**src/rtl/calib_pulse_sequencer.sv**
```systemverilog
// Purpose  : free-running calibration sync clock plus per-run gating of delayed, width-programmed
//            switcher pulses onto enabled channels, in burst (N pulses) or continuous mode.
// Latency  : SyncClock = internal divider clock through SYNC_DLY registers; SwitcherOn/Busy/Done
//            are registered; SwitcherOn rises Delay cycles after the SyncClock output rise.
// Backpress: none; Start is ignored while a run is active, Stop aborts a run on the next cycle.
//
// Ports
//   Clk, reset_n        : only clock; asynchronous active-low reset
//   HalfPeriod          : sync clock half period minus 1, sampled at every sync clock toggle
//   Start / Stop        : 1-cycle run control pulses
//   Continuous, PulseCount, Delay, OnTime, ChannelEnable : run config, latched on accepted Start
//   SyncClock           : synchronous clock output
//   SwitcherOn          : per-channel switcher drive
//   Busy / Done         : run active / 1-cycle end-of-run pulse
//   PulsesSent          : pulses started in the current or last run
module calib_pulse_sequencer #(
    parameter int NUM_CH   = 4,
    parameter int CNT_W    = 16,
    parameter int BURST_W  = 16,
    parameter int SYNC_DLY = 2
) (
    input  logic               Clk,
    input  logic               reset_n,
    input  logic [CNT_W-1:0]   HalfPeriod,
    input  logic               Start,
    input  logic               Stop,
    input  logic               Continuous,
    input  logic [BURST_W-1:0] PulseCount,
    input  logic [CNT_W-1:0]   Delay,
    input  logic [CNT_W-1:0]   OnTime,
    input  logic [NUM_CH-1:0]  ChannelEnable,
    output logic               SyncClock,
    output logic [NUM_CH-1:0]  SwitcherOn,
    output logic               Busy,
    output logic               Done,
    output logic [BURST_W-1:0] PulsesSent
);

    typedef enum logic {IDLE, RUN} state_t;
    state_t state;

    // ------------------------------------------------------------------
    // Sync clock generator: runs in every state.
    // sclk[0] is the internal divided clock, sclk[SYNC_DLY] the output.
    // ------------------------------------------------------------------
    logic [CNT_W-1:0]  div_cnt;
    logic [CNT_W-1:0]  hp_q;
    logic              hp_vld;
    logic [CNT_W-1:0]  hp_eff;
    logic [SYNC_DLY:0] sclk;
    logic              rise_pre;

    // Until the first toggle there is no sampled half period yet, so the
    // live input paces the first half period out of reset.
    assign hp_eff = hp_vld ? hp_q : HalfPeriod;

    always_ff @(posedge Clk or negedge reset_n) begin
        if (!reset_n) begin
            div_cnt <= '0;
            hp_q    <= '0;
            hp_vld  <= 1'b0;
            sclk    <= '0;
        end else begin
            if (div_cnt == hp_eff) begin
                div_cnt <= '0;
                hp_q    <= HalfPeriod;
                hp_vld  <= 1'b1;
                sclk[0] <= ~sclk[0];
            end else begin
                div_cnt <= div_cnt + 1'b1;
            end
            sclk[SYNC_DLY:1] <= sclk[SYNC_DLY-1:0];
        end
    end

    assign SyncClock = sclk[SYNC_DLY];

    // True on the edge at which the SyncClock output goes high, so the
    // registered SwitcherOn can rise in that same cycle when Delay = 0.
    assign rise_pre = sclk[SYNC_DLY-1] & ~sclk[SYNC_DLY];

    // ------------------------------------------------------------------
    // Latched run configuration and pulse window
    // win_t is the cycle index inside the window as seen after the edge;
    // the window covers indices 0 .. Delay+OnTime-1, high from Delay on.
    // ------------------------------------------------------------------
    logic               cont_q;
    logic [BURST_W-1:0] count_q;
    logic [CNT_W-1:0]   delay_q;
    logic [CNT_W-1:0]   ontime_q;
    logic [NUM_CH-1:0]  en_q;

    logic [CNT_W:0]     win_t;
    logic               win_act;

    logic [CNT_W:0]     win_len;
    logic [CNT_W:0]     t_n;
    logic               act_n;
    logic               more;
    logic               start_pulse;
    logic               burst_end;
    logic [BURST_W-1:0] sent_n;
    logic [NUM_CH-1:0]  sw_n;

    always_comb begin
        win_len     = {1'b0, delay_q} + {1'b0, ontime_q};
        more        = cont_q | (PulsesSent < count_q);
        start_pulse = rise_pre & more;
        t_n         = win_t;
        act_n       = 1'b0;
        sent_n      = PulsesSent;
        if (start_pulse) begin
            // A rise restarts the window even if the previous one is still open.
            t_n    = '0;
            act_n  = (win_len != '0);
            sent_n = PulsesSent + 1'b1;
        end else if (win_act && !rise_pre) begin
            t_n   = win_t + 1'b1;
            act_n = (t_n < win_len);
        end
        // A rise with no pulses left truncates the last window: act_n stays 0.
        burst_end = ~cont_q & (sent_n == count_q) & ~act_n;
        sw_n      = (act_n && (t_n >= {1'b0, delay_q})) ? en_q : '0;
    end

    // ------------------------------------------------------------------
    // Run control FSM with registered outputs
    // ------------------------------------------------------------------
    always_ff @(posedge Clk or negedge reset_n) begin
        if (!reset_n) begin
            state      <= IDLE;
            Busy       <= 1'b0;
            Done       <= 1'b0;
            PulsesSent <= '0;
            SwitcherOn <= '0;
            cont_q     <= 1'b0;
            count_q    <= '0;
            delay_q    <= '0;
            ontime_q   <= '0;
            en_q       <= '0;
            win_t      <= '0;
            win_act    <= 1'b0;
        end else begin
            Done <= 1'b0;
            case (state)
                IDLE: begin
                    SwitcherOn <= '0;
                    if (Start && !Stop) begin
                        cont_q     <= Continuous;
                        count_q    <= PulseCount;
                        delay_q    <= Delay;
                        ontime_q   <= OnTime;
                        en_q       <= ChannelEnable;
                        PulsesSent <= '0;
                        win_t      <= '0;
                        win_act    <= 1'b0;
                        Busy       <= 1'b1;
                        state      <= RUN;
                    end
                end
                RUN: begin
                    if (Stop) begin
                        SwitcherOn <= '0;
                        win_act    <= 1'b0;
                        Busy       <= 1'b0;
                        Done       <= 1'b1;
                        state      <= IDLE;
                    end else begin
                        win_t      <= t_n;
                        win_act    <= act_n;
                        PulsesSent <= sent_n;
                        SwitcherOn <= sw_n;
                        if (burst_end) begin
                            Busy  <= 1'b0;
                            Done  <= 1'b1;
                            state <= IDLE;
                        end
                    end
                end
                default: begin
                    SwitcherOn <= '0;
                    Busy       <= 1'b0;
                    state      <= IDLE;
                end
            endcase
        end
    end

endmodule
```
**config.mk**
```make
export PLATFORM = asap7
export DESIGN_NAME = calib_pulse_sequencer
export DESIGN_NICKNAME = d
export VERILOG_FILES = /design/src/rtl/calib_pulse_sequencer.sv
export SDC_FILE = /design/constraint.sdc
export NUM_CORES = 1
export LEC_CHECK = 0
export BUFFER_PORTS_ARGS = -buffer_cell BUFx4_ASAP7_75t_R
export CORE_MARGIN = 0.75
export CORE_UTILIZATION = 62
export CORNER = TC
export CTS_BUF_LIST = BUFx4_ASAP7_75t_R BUFx8_ASAP7_75t_R
export DETAILED_ROUTE_END_ITERATION = 16
export PLACE_DENSITY = 0.87
export SLEW_MARGIN = 10
export SYNTH_ARGS = -nofsm -noshare
export SYNTH_HDL_FRONTEND = slang
export SYNTH_SLANG_ARGS = --single-unit
export TNS_END_PERCENT = 100
```
**constraint.sdc**
```tcl
# times in ps, capacitances in fF
create_clock -name Clk -period 710 [get_ports Clk]
set_clock_uncertainty 5 [all_clocks]
set_input_delay 71 -clock Clk [delete_from_list [all_inputs] [get_ports Clk]]
set_output_delay 71 -clock Clk [all_outputs]
set_load 0.5 [all_outputs]
```
# [Word level (Yosys, flattened, before mapping)]
# Index checks and enable logic that the tools add are counted.
[classes] n_eq_ne=5 magnitude_cmp=3 mux=30 n_bitwise=10 addsub=4 n_reduce_logical=9
[ops] op="$mux W16" count=5
[ops] op="$mux W17" count=4
[ops] op="$pmux W17 S2" count=1
[ops] op="$add A16 B1 Y16 const B" count=2
[ops] op="$eq A16 B16 Y1" count=2
[ops] op="$pmux W16 S2" count=1
[ops] op="$add A16 B16 Y17" count=1
[ops] op="$add A17 B1 Y17 const B" count=1
[ops] op="$ge A17 B16 Y1" count=1
[ops] op="$lt A17 B17 Y1" count=1
[ops] op="$reduce_bool A17 Y1" count=1
[ops] op="$lt A16 B16 Y1" count=1
[ops] op="$mux W1" count=13
[ops] op="$mux W4" count=2
[ops] op="$pmux W4 S2" count=1
[ops] op="$pmux W1 S2" count=3
[ops] op="$reduce_and A2 Y1" count=3
[ops] op="$not A1 Y1" count=5
[ops] op="$and A1 B1 Y1" count=4
[ops] op="$ne A2 B2 Y1 const B" count=2
[ops] op="$logic_and A1 B1 Y1" count=3
[ops] op="$ne A3 B2 Y1 const B" count=1
[ops] op="$logic_not A1 Y1" count=2
[ops] op="$or A1 B1 Y1" count=1
[totals] register_bits=130

# [Depth between registers and ports, before layout]
# Gate-level depths: netlist of the first run.
[depth] word_depth=11 depth_mapped=14 ltp_nobuf=13

# [Worst setup path before layout of the first run]
# Ideal clock, no wire load.
[synth_timing] path_kind="reg2reg" startpoint="reg delay_q[0]" endpoint="reg Done" arrival_ps=497.4 stages_incl_launch_ff=14 setup_slack_ps=188.4 cell_sequence="DFFASRHQNx1 -> OR2x2 -> FAx1 -> INVx1 -> MAJx2 -> MAJx2 -> XOR2x2 -> AND4x1 -> AND5x1 -> AND5x1 -> AND5x1 -> AO21x1 -> AND5x1 -> AO21x1"
[synth_via] elab_chain_len=9 elab_cells_between_ends=10 cone_classes="1 x add/sub; 1 x order compare; 5 x mux; 2 x bitwise; 1 x reduce/logical"
[synth_lines] element="start, declared" line_no="89" rtl="logic [CNT_W-1:0] delay_q;"
[synth_lines] element="start signal, assigned" line_no="151" rtl="delay_q <= Delay;"
[synth_lines] element="$add A16 B16 Y17 (*)" line_no="106" rtl="win_len = {1'b0, delay_q} + {1'b0, ontime_q};"
[synth_lines] element="$lt A17 B17 Y1" line_no="119" rtl="act_n = (t_n < win_len);"
[synth_lines] element="$mux W1" line_no="117" rtl="end else if (win_act && !rise_pre) begin"
[synth_lines] element="$mux W1 (*)" line_no="112" rtl="if (start_pulse) begin"
[synth_lines] element="$not A1 Y1 (*)" line_no="122" rtl="burst_end = ~cont_q & (sent_n == count_q) & ~act_n;"
[synth_lines] element="$and A1 B1 Y1 (*)" line_no="122"
[synth_lines] element="$mux W1 (*)" line_no="173" rtl="if (burst_end) begin"
[synth_lines] element="$mux W1 (*)" line_no="162" rtl="if (Stop) begin"
[synth_lines] element="$mux W1 (*)" line_no="145" rtl="case (state)"
[synth_lines] element="end signal, assigned" line_no="144" rtl="Done <= 1'b0;"
[synth_lines] element="end signal, assigned" line_no="166" rtl="Done <= 1'b1;"
[synth_lines] element="end signal, assigned" line_no="175" rtl="Done <= 1'b1;"
[synth_lines] element="end, declared" line_no="35" rtl="output logic Done,"
# Mark *: on every way between the ends. The rest lies on a longest branch, timed or not.
# A chain may end at the register's enable or synchronous reset.

# [Worst setup path in the final report of the first run]
[layout_timing] startpoint="reg PulsesSent[11]" endpoint="reg Done"
[layout_via] elab_chain_len=10 elab_cells_between_ends=13 cone_classes="1 x add/sub; 1 x order compare; 1 x eq/ne; 5 x mux; 5 x bitwise"
[layout_lines] element="start, declared" line_no="36" rtl="output logic [BURST_W-1:0] PulsesSent"
[layout_lines] element="start signal, assigned" line_no="171" rtl="PulsesSent <= sent_n;"
[layout_lines] element="$lt A16 B16 Y1" line_no="107" rtl="more = cont_q | (PulsesSent < count_q);"
[layout_lines] element="$or A1 B1 Y1" line_no="107"
[layout_lines] element="$and A1 B1 Y1" line_no="108" rtl="start_pulse = rise_pre & more;"
[layout_lines] element="$mux W16" line_no="112"
[layout_lines] element="$eq A16 B16 Y1" line_no="122"
[layout_lines] element="$and A1 B1 Y1" line_no="122"
[layout_lines] element="$and A1 B1 Y1 (*)" line_no="122"
[layout_lines] element="$mux W1 (*)" line_no="173"
[layout_lines] element="$mux W1 (*)" line_no="162"
[layout_lines] element="$mux W1 (*)" line_no="145"
# Marks and branches as above.

==> reports/results.txt, run 1 <==
Async SR Flop Fraction = 100%
Setup CP Type = reg -> reg
crit path launch type = register
total die area = 276 µm²
placer congestion estimate = 0.600
post-synth top area share = 34.8%
post-synthesis sequential area ratio = 34.8%
crit path max fanout = 20
global route total overflow = 0
detailed placement HPWL = 2060 µm
Pwr Density = 5560 mW/mm²
Post-route DRC = 0
Layout Area Growth over Synthesis = 14.5%
peak supply drop = 2.84 mV
DRT iter0 DRCs = 272
CP arrival = 625 ps
Cell Chain, Critical Path = XNOR2x2 -> AND2x2 -> OA211x2 -> OA21x2 -> OA21x2 -> OR3x1 -> OR3x1 -> XNOR2x2 -> AND5x1 -> AND5x1 -> AO21x1
Ant. Diodes = 0
final WL = 2860 µm
root buffer cell = BUFx4
H-tree depth = 4
period utilization = 80.0%
first-pass GRT wire length = 4580 µm
fmax = 1760 MHz
drt first pass iters = 4
nets = 1,303
clk sinks = 130
share of post-route cells with drive strength above 1 = 35.7%
number of synthesized register bits = 130
CP startpoint = PulsesSent[11]$_DFFE_PN0P_
Ys Warns = 1
Die Ht = 16.6 µm
Fin. Hold Viols = 0
CP Capture Type = register
Most used DFF post-synth = DFFASRHQNx1
Final ANT Viol Nets = 0
Min-Delay Path Class = in -> reg
# IOs = 96
Netlist cell types = 47
vias per cell = 7.80
CTS tree = built
Mean Syn Cell Area = 0.136 µm²
Post-synth top cells = DFFASRHQNx1, AO21x1, INVx1, XNOR2x2, NOR2x1
Post-CTS Repair Setup Buffers = 0
worst path required time = 767 ps
via count = 10,600
Slew HR = 23.2%
leading area contributor after synthesis = DFFASRHQNx1
CP max-delay cell = OR3x1
Slew @ Worst Pin = 246 ps
Hold Startpoint = PulseCount[10]
largest cells by area after synthesis = DFFASRHQNx1, XNOR2x2, AO21x1
Syn Inst Count = 1,038
largest net degree at the start of global routing = 131
worst r2r src = PulsesSent[11]$_DFFE_PN0P_
cts bufs inserted = 17
clk slew on worst S/H paths = 21 ps
outcome = completed
setup_tns = 0 ps
Setup WS pre-CTS = 151 ps
fin. max-slew vios = 0
Die W = 16.6 µm
endpoints failing setup = 0
Layout Utilization = 72.4%
Max-Cap Viols = 0
Worst-Skew Late Latency = 82 ps
Initial Utilization = 63.3%
leakage = 0.129 µW
GRT Util Overall = 12.5%
Clock Path Buffers = 2
Worst Setup Slack, final = 142 ps
WL/cell = 2.11 µm
post-layout min period = 568 ps
vias in the first global route = 9,483
crit-path max cell delay = 91 ps
post-synthesis cell area = 142 µm²
RSZ-0062 raised after global routing = false
Cell Rows = 55
Port Buffers = 95
Core Box Area = 224 µm²
most common cell in the netlist = DFFASRHQNx1
-- flip-flops by register name (all words and copies together) (netlist names), 16 cells and up --
register and cells:
win_t 17, PulsesSent 16, count_q 16, delay_q 16
div_cnt 16, hp_q 16, ontime_q 16
-- path summary, 6_finish.rpt --
kind / endpoint / slack [ps] / cells past startpoint
max: Done$_DFF_PN0_ / 142 / 11
min: count_q[10]$_DFFE_PN0P_ / 10 / 2
max reg2reg: Done$_DFF_PN0_ / 142 / 11
min reg2reg: sclk[1]$_DFF_PN0_ / 45 / 1
max in group asynchronous: delay_q[14]$_DFFE_PN0P_ / 562 / 4
min in group asynchronous: hp_vld$_DFFE_PN0P_ / 18 / 3
-- report_power, final --
part	switching [µW]	leakage (µW)	internal, µW	total (µW)
registers	64.8	0.0213	207	272
clock network	104	0.00603	95.4	199
logic	191	0.102	239	430
-- cell families after synthesis --
group / after synthesis / share of synthesized area, %
AOI/OAI and AO/OA: 303 / 23.9
other: 1 / 0.0309
DFF: 130 / 34.8
xor gates and xnor gates: 95 / 10.8
adders and majority gates: 20 / 1.92
and+or+nand+nor: 347 / 22.8
buffers and inverters: 142 / 5.74
-- metrics by stage --
stage	cells	cell area, µm²	hold WS [ps]	power (µW)
2_1_floorplan	1167	147	44.8	650
3_3_place_gp	1318	156	48.5	694
3_5_place_dp	1318	156	50.0	698
4_1_cts	1350	162	9.60	897
5_1_grt	1352	162	4.96	929
6_report	1352	162	10.0	901
-- critical path, delay by kind of cell (launching register included) --
kind	cells	cell delay (ps)
compound gates	4	124
xor+xnor	2	79
simple gates	5	252
flops	1	84
-- layer usage --
| layer | global-route usage (%) | vias to the layer above | part of all wire [%] | routed length (µm) |
|---|---|---|---|---|
| M1 | - | 3907 | - | - |
| M2 | 29.0 | 5816 | 36 | 1030 |
| M3 | 26.3 | 743 | 52 | 1480 |
| M4 | 3.04 | 85 | 10 | 292 |
| M5 | 2.48 | 0 | 2.1 | 61 |
| M6 | 0 | 0 | 0 | 0 |
| M7 | 0 | - | 0 | 0 |
-- cell usage in the layout (no fill, tap or decap), types with 35 or more instances in the layout --
cell type    synthesis  layout
DFFASRHQNx1        130     130
BUFx4                0      96
OA21x2              46      46
NAND2x1             58      58
OR3x1               48      48
TIEHIx1              1     130
XNOR2x2             66      66
OR2x2               35      35
AND3x1              36      36
NOR2x1              64      64
AND2x2              53      53
AO21x1             113     113
INVx1               83      83
-- cell type report --
| type | instances | area [µm²] |
|---|---|---|
| multi-input cells | 765 | 84.1 |
| fillers | 1186 | 61.7 |
| tie cells | 130 | 5.69 |
| repair buffers | 102 | 10.8 |
| clock inverters | 14 | 2.27 |
| well taps | 110 | 3.21 |
| clock buffers | 18 | 3.08 |
| flip-flops and latches | 130 | 49.3 |
| inverters | 83 | 3.63 |
-- timing repair --
item,4_1_cts,5_1_grt
resized for setup,0,0
hold endpoints to repair,0,1
hold buffers,0,1
(Power assumes the default switching activity.)
==> run 2: changes to the inputs <==
--- a/config.mk
+++ b/config.mk
@@ -5,13 +5,14 @@
 export SDC_FILE = /design/constraint.sdc
 export NUM_CORES = 1
 export LEC_CHECK = 0
+export ABC_AREA = 1
 export BUFFER_PORTS_ARGS = -buffer_cell BUFx4_ASAP7_75t_R
 export CORE_MARGIN = 0.75
-export CORE_UTILIZATION = 62
+export CORE_UTILIZATION = 56
 export CORNER = TC
 export CTS_BUF_LIST = BUFx4_ASAP7_75t_R BUFx8_ASAP7_75t_R
 export DETAILED_ROUTE_END_ITERATION = 16
-export PLACE_DENSITY = 0.87
+export PLACE_DENSITY = 0.83
 export SLEW_MARGIN = 10
 export SYNTH_ARGS = -nofsm -noshare
 export SYNTH_HDL_FRONTEND = slang
==> constraint.sdc (replaced) <==
# times in ps, capacitances in fF
create_clock -name Clk -period 520 [get_ports Clk]
set_clock_uncertainty 5 [all_clocks]
set_input_delay 52 -clock Clk [delete_from_list [all_inputs] [get_ports Clk]]
set_output_delay 52 -clock Clk [all_outputs]
set_load 0.5 [all_outputs]
==> run 2 against run 1 <==
  * Critical endpoint is now SwitcherOn[3]$_DFF_PN0_
  * Critical path depth up 6
  * Via count up 3.4%
  * Global-route usage is 1.0 points lower
  * Power increased by 43%
  * Core utilization shrank 5.4 points
  * Design area grew 10%
  * Critical path type unchanged
==> reports/results.txt, run 2 <==
outcome = completed
FF+latch area = 49.3 µm² (unchanged)
Most common cell on crit path = NAND2x2
crit-path max cell delay = 82 ps (-9 ps)
detailed placement HPWL = 2230 µm (+8.1%)
xor/xnor share of the synthesized area = 11.2% (+0.47 points)
post-synthesis sequential area ratio = 32.4% (-2.4 points)
routing usage on M2 = 25.7% (-3.3 points)
Syn Inst Count = 1,186 (+14%)
Worst-Skew Late Latency = 82 ps (about the same)
Min-Delay Path Class = in -> reg
RSZ-0062 raised after global routing = false
nets = 1,522 (+17%)
CP Capture Type = register
leakage = 0.140 µW (+8.5%)
Most used DFF post-synth = DFFASRHQNx1
Mean Syn Cell Area = 0.128 µm² (-6.1%)
Post-synth top cells = NOR2x1, INVx1, DFFASRHQNx1, AO21x1, NAND2x1
cts bufs inserted = 17 (unchanged)
Async SR Flop Fraction = 100% (unchanged)
Netlist cell types = 39 (-17%)
commonest non-fill, non-tap cell in the layout = NOR2x1
final WL = 3010 µm (+5.3%)
WL/cell = 1.90 µm (-10%)
endpoints failing setup = 0 (unchanged)
GRT Util Overall = 11.5% (-1.0 points)
fill count = 1,334 (+12%)
Slew @ Worst Pin = 245 ps (-0.635 ps)
drt first pass iters = 4 (unchanged)
Clock Path Buffers = 2 (unchanged)
R2R Setup Slk = 25 ps (-117 ps)
post-synthesis adder-cell area fraction = 0.307% (-1.6 points)
DRT iter0 DRCs = 154 (-43%)
period utilization = 95.3% (+15 points)
Setup CP Type = reg -> reg
# IOs = 96 (unchanged)
post-layout min period = 495 ps (-72.6 ps)
Worst Setup Slack, final = 24.5 ps (-117 ps)
Cell Rows = 60 (+9.1%)
Ant. Diodes = 0 (unchanged)
Core Box Area = 266 µm² (+19%)
CP startpoint = PulsesSent[13]$_DFFE_PN0P_
H-tree depth = 4 (unchanged)
simple-gate portion of the synthesized area = 28.6% (+5.7 points)
Port Buffers = 95 (unchanged)
worst r2r src = PulsesSent[13]$_DFFE_PN0P_
leading area contributor after synthesis = DFFASRHQNx1
crit path max fanout = 23 (+15%)
global route total overflow = 0 (unchanged)
placed cell areas = 168 µm² (+7.8%)
largest net degree at the start of global routing = 69 (-47%)
number of synthesized register bits = 130 (unchanged)
CP arrival = 562 ps (-63 ps)
Die Ht = 18.0 µm (+8.2%)
Hold Startpoint = PulseCount[8]
Fin. Hold Viols = 0 (unchanged)
most frequent cells in the layout = NOR2x1, INVx1, DFFASRHQNx1, TIEHIx1, AO21x1
clk sinks = 130 (unchanged)
total die area = 323 µm² (+17%)
grt M3 use = 25.2% (-1.1 points)
CP max-delay cell = DFFASRHQNx1
crit path launch type = register
vias in the first global route = 10,300 (+8.4%)
max FFs per register = 17 (unchanged)
Initial Utilization = 57.1% (-6.1 points)
fmax = 2020 MHz (+15%)
Max-Cap Viols = 0 (unchanged)
Design Area, Final = 178 µm² (+10%)
CTS tree = built
Top reg by flops = win_t
post-synth top area share = 32.4% (-2.4 points)
largest family of logic cells by synthesized area = simple AND/OR/NAND/NOR gates
worst path required time = 586 ps (-180 ps)
Final Power = 1290 µW (+43%)
peak supply drop = 4.82 mV (+70%)
placer congestion estimate = 0.565 (-5.8%)
vias per cell = 6.90 (-12%)
post-synthesis cell area = 152 µm² (+7.3%)
Cell Chain, Critical Path = XOR2x2 -> NOR2x1 -> NAND2x2 -> INVx4 -> NAND2x2 -> INVx2 -> AOI21x1 -> OAI21x1 -> BUFx3 -> NAND2x2 -> NAND2x2 -> XOR2x2 -> NOR2x1 -> NAND3x1 -> NOR2x1 -> AOI21x1 -> NOR3x1
Pwr Density = 7240 mW/mm² (+30%)
setup_tns = 0 ps (unchanged)
Ys Warns = 1 (unchanged)
most common cell in the netlist = NOR2x1
fin. max-slew vios = 0 (unchanged)
Slew HR = 23.4% (+0.20 points)
share of post-route cells with drive strength above 1 = 26.3% (-9.4 points)
Layout Area Growth over Synthesis = 17.3%
first-pass GRT wire length = 4850 µm (+6.0%)
via count = 10,900 (+3.4%)
largest cells by area after synthesis = DFFASRHQNx1, NOR2x1, XOR2x2
Final ANT Viol Nets = 0 (unchanged)
root buffer cell = BUFx4
Die W = 18.0 µm (+8.2%)
GR peak layer = M2
Post-route DRC = 0 (unchanged)
area of the multi-input gates = 91.2 µm² (+8.5%)
Post-CTS Repair Setup Buffers = 0 (unchanged)
Setup WS pre-CTS = 25.8 ps (-126 ps)
clk slew on worst S/H paths = 22 ps (about the same)
post-synthesis compound-gate area fraction = 19.9% (-4.0 points)
M4 usage in global routing = 2.56% (-0.48 points)
-- run 2: metal layers --
layer	routed length, µm	vias up	share of wire [%]
M2	1040	6019	35
M3	1590	619	53
M4	288	84	9.6
M5	71	2	2.4
M7	0	-	0
M1	-	4191	-
M6	6	0	0.20
-- run 2: path summary, 6_finish.rpt --
check,cells after the start,to
hold / removal,3,count_q[8]$_DFFE_PN0P_
max in group asynchronous,3,ontime_q[11]$_DFFE_PN0P_
setup / recovery,17,SwitcherOn[3]$_DFF_PN0_
hold reg to reg,1,sclk[1]$_DFF_PN0_
setup reg to reg,17,SwitcherOn[3]$_DFF_PN0_
min in group asynchronous,2,div_cnt[15]$_DFF_PN0_
-- run 2: repair_timing --
item | in CTS | in global routing
endpoints found under the setup margin | 0 | 0
hold endpoints to repair | 41 | 7
hold buffers | 41 | 5
gates resized for setup | 0 | 0
-- run 2: logic make-up (layout without fill, tap and decap cells) --
group | after synthesis | in the layout
compound gates | 287 | 287
xor+xnor | 106 | 106
fa+ha+maj | 3 | 3
buf+inv | 202 | 348
flops | 130 | 130
other cells | 1 | 130
simple gates | 457 | 457
-- run 2: final cells by class --
| cell class | instances | area share [%] |
|---|---|---|
| clock inverters | 15 | 1.97 |
| multi-input cells | 853 | 51.2 |
| well taps | 120 | 1.96 |
| tie cells | 130 | 3.19 |
| inverters | 151 | 3.89 |
| clock buffers | 17 | 1.63 |
| repair buffers | 165 | 8.50 |
| flip-flops and latches | 130 | 27.7 |
-- run 2: critical path: cells and delay by family (launching register included) --
family          cells  cell delay (ps)
xor+xnor            2               85
flops               1               82
compound gates      3               58
simple gates        9              174
buf+inv             3               63
-- run 2: power breakdown --
group	internal, µW	switching (µW)
clock network	130	157
registers	280	60.3
logic	296	367
total	706	584
-- run 2: metrics by stage --
stage / util, % / std cells / hold slack [ps]
after CTS: 66.9 / 1576 / 1.06
after global placement: 63.3 / 1503 / 47.1
after floorplan: - / 1315 / 25.8
final: 67.0 / 1581 / 4.34
after global routing: 67.0 / 1581 / 1.08
after detailed placement: 63.3 / 1503 / 48.2
==> run 3: changes to the inputs <==
--- a/config.mk
+++ b/config.mk
@@ -7,12 +7,14 @@
 export LEC_CHECK = 0
 export ABC_AREA = 1
 export BUFFER_PORTS_ARGS = -buffer_cell BUFx4_ASAP7_75t_R
+export CELL_PAD_IN_SITES_DETAIL_PLACEMENT = 1
+export CELL_PAD_IN_SITES_GLOBAL_PLACEMENT = 1
 export CORE_MARGIN = 0.75
-export CORE_UTILIZATION = 56
+export CORE_UTILIZATION = 45
 export CORNER = TC
 export CTS_BUF_LIST = BUFx4_ASAP7_75t_R BUFx8_ASAP7_75t_R
 export DETAILED_ROUTE_END_ITERATION = 16
-export PLACE_DENSITY = 0.83
+export PLACE_DENSITY = 0.84
 export SLEW_MARGIN = 10
 export SYNTH_ARGS = -nofsm -noshare
 export SYNTH_HDL_FRONTEND = slang
==> constraint.sdc (replaced) <==
# times in ps, capacitances in fF
create_clock -name Clk -period 520 [get_ports Clk]
set_clock_uncertainty 5 [all_clocks]
set_input_delay 26 -clock Clk [delete_from_list [all_inputs] [get_ports Clk]]
set_output_delay 26 -clock Clk [all_outputs]
set_load 0.5 [all_outputs]
==> run 3 against run 2 <==
  * Combinational power up 6.8%
  * Core utilization down 10 points
  * Die area up 22%
  * Cell count up 10%
  * First-iteration DRC count up 54%
  * Global-route usage up 0.23 points
  * Design area up 5.6%
  * Worst setup slack worse by 12 ps
  * Critical path depth up 1
  * Sequential cell count unchanged
  * Wire length up 26%
  * Critical endpoint is now SwitcherOn[0]$_DFF_PN0_
==> reports/results.txt, run 3 (same netlist as run 2, synthesis figures left out) <==
Max-Cap Viols = 0 (unchanged)
placer congestion estimate = 0.577 (+2.1%)
nets = 1,669 (+9.7%)
Slew HR = 19.1% (-4.3 points)
largest net degree at the start of global routing = 55 (-20%)
Post-route DRC = 0 (unchanged)
cts bufs inserted = 17 (unchanged)
worst path required time = 575 ps (-12 ps)
endpoints failing setup = 0 (unchanged)
H-tree depth = 4 (unchanged)
post-layout min period = 508 ps (+12.4 ps)
detailed placement HPWL = 2450 µm (+9.9%)
Ant. Diodes = 0 (unchanged)
fin. max-slew vios = 0 (unchanged)
Cell Rows = 67 (+12%)
# IOs = 96 (unchanged)
Fin. Hold Viols = 0 (unchanged)
drt first pass iters = 4 (unchanged)
Initial Utilization = 45.8% (-11 points)
most frequent cells in the layout = NOR2x1, BUFx2, INVx1
crit path launch type = register
commonest non-fill, non-tap cell in the layout = NOR2x1
Top reg by flops = win_t
Port Buffers = 95 (unchanged)
outcome = completed
Final Power = 1320 µW (+2.5%)
vias per cell = 6.72 (-2.7%)
Core Box Area = 332 µm² (+25%)
CTS tree = built
final WL = 3790 µm (+26%)
Final ANT Viol Nets = 0 (unchanged)
clk sinks = 130 (unchanged)
global route total overflow = 0 (unchanged)
Clock Path Buffers = 2 (unchanged)
Worst Setup Slack, final = 12.2 ps (-12.4 ps)
via count = 11,700 (+7.2%)
CP arrival = 563 ps (about the same)
Layout Area Growth over Synthesis = 23.8%
Die Ht = 19.9 µm (+11%)
root buffer cell = BUFx4
total die area = 395 µm² (+22%)
clk slew on worst S/H paths = 20 ps (-2 ps)
Setup WS pre-CTS = 24.7 ps (-1.16 ps)
max FFs per register = 17 (unchanged)
DRT iter0 DRCs = 237 (+54%)
period utilization = 97.7% (+2.4 points)
vias in the first global route = 11,500 (+12%)
crit path max fanout = 5 (-78%)
Die W = 19.9 µm (+11%)
CP Capture Type = register
share of post-route cells with drive strength above 1 = 33.0% (+6.7 points)
Slew @ Worst Pin = 259 ps (+13.6 ps)
leakage = 0.153 µW (+8.8%)
Min-Delay Path Class = in -> async
GRT Util Overall = 11.7% (+0.23 points)
Setup CP Type = reg -> reg
WL/cell = 2.18 µm (+14%)
Pwr Density = 7040 mW/mm² (-2.9%)
peak supply drop = 2.75 mV (-43%)
first-pass GRT wire length = 5820 µm (+20%)
Worst-Skew Late Latency = 83 ps (about the same)
fmax = 1970 MHz (-2.4%)
-- run 3: changes by cell type in the layout (fill, tap and decap cells not counted), sizes merged --
cell	before	now
INV	158	162
BUF	182	331
CKINVDC	8	2
-- run 3: timing repair --
action,CTS,global route
hold buffers,183,1
setup buffers,0,10
endpoints found under the hold margin,147,1
gates resized for setup,0,0
setup endpoints to repair,0,6
-- run 3: path summary, 6_finish.rpt --
path	depth (start not counted)	endpoint	slack, ps	from
worst max-delay path	18	SwitcherOn[0]$_DFF_PN0_	12	ontime_q[0]$_DFFE_PN0P_
worst min-delay path	4	win_t[3]$_DFFE_PN0P_	4	reset_n
worst max register to register	18	SwitcherOn[0]$_DFF_PN0_	12	ontime_q[0]$_DFFE_PN0P_
worst min register to register	1	sclk[1]$_DFF_PN0_	49	sclk[0]$_DFFE_PN0P_
max in group asynchronous	5	win_t[6]$_DFFE_PN0P_	365	reset_n
min in group Clk	5	Busy$_DFFE_PN0P_	6	Stop
-- run 3: layout make-up --
type / instances / area (µm²)
Fill cell: 2487 / 144
Multi-Input combinational cell: 853 / 91.2
Sequential cell: 130 / 49.3
Timing Repair Buffer: 312 / 26.2
Inverter: 151 / 6.93
Tie cell: 130 / 5.69
Tap cell: 134 / 3.91
Clock buffer: 19 / 3.18
Clock inverter: 13 / 1.68
-- run 3: metal layers --
layer / global-route usage, % / routed length [µm] / vias up
M4: 2.56 / 269 / 94
M6: 0 / 0 / 0
M2: 24.5 / 1300 / 6563
M5: 2.11 / 92 / 0
M1: - / - / 4485
M3: 27.1 / 2120 / 557
M7: 0 / 0 / -
-- run 3: critical path: stages, from the launching register on --
cell and delay (ps):
DFFASRHQNx1 77, NOR2x1 23, INVx1 18, FAx1 39, NOR2x1 25, OAI21x1 29
NAND2x1 15, AOI21x1 19, AOI21x1 16, OAI21x1 24, INVx1 14, OAI21x1 24
XOR2x2 32, NOR2x1 15, NAND2x1 17, AOI21x1 12, OAI21x1 26, NAND2x2 28
NOR3x1 20
-- run 3: metrics by stage --
step	utilization [%]	instances	area (µm²)	hold slack, ps	TNS (ps)
floorplan	-	1315	158	-0.163	0
global placement	50.9	1516	169	47.7	0
detailed placement	50.9	1516	169	48.7	0
CTS	56.4	1731	187	0.978	0
global route	56.6	1742	188	1.31	-16.1
finish	56.6	1742	188	3.57	0
-- run 3: power breakdown --
group | internal [µW] | total (µW) | leakage, µW | switching, µW
Sequential | 280 | 346 | 0.0213 | 65.8
Combinational | 325 | 708 | 0.126 | 383
Clock | 131 | 269 | 0.00582 | 139
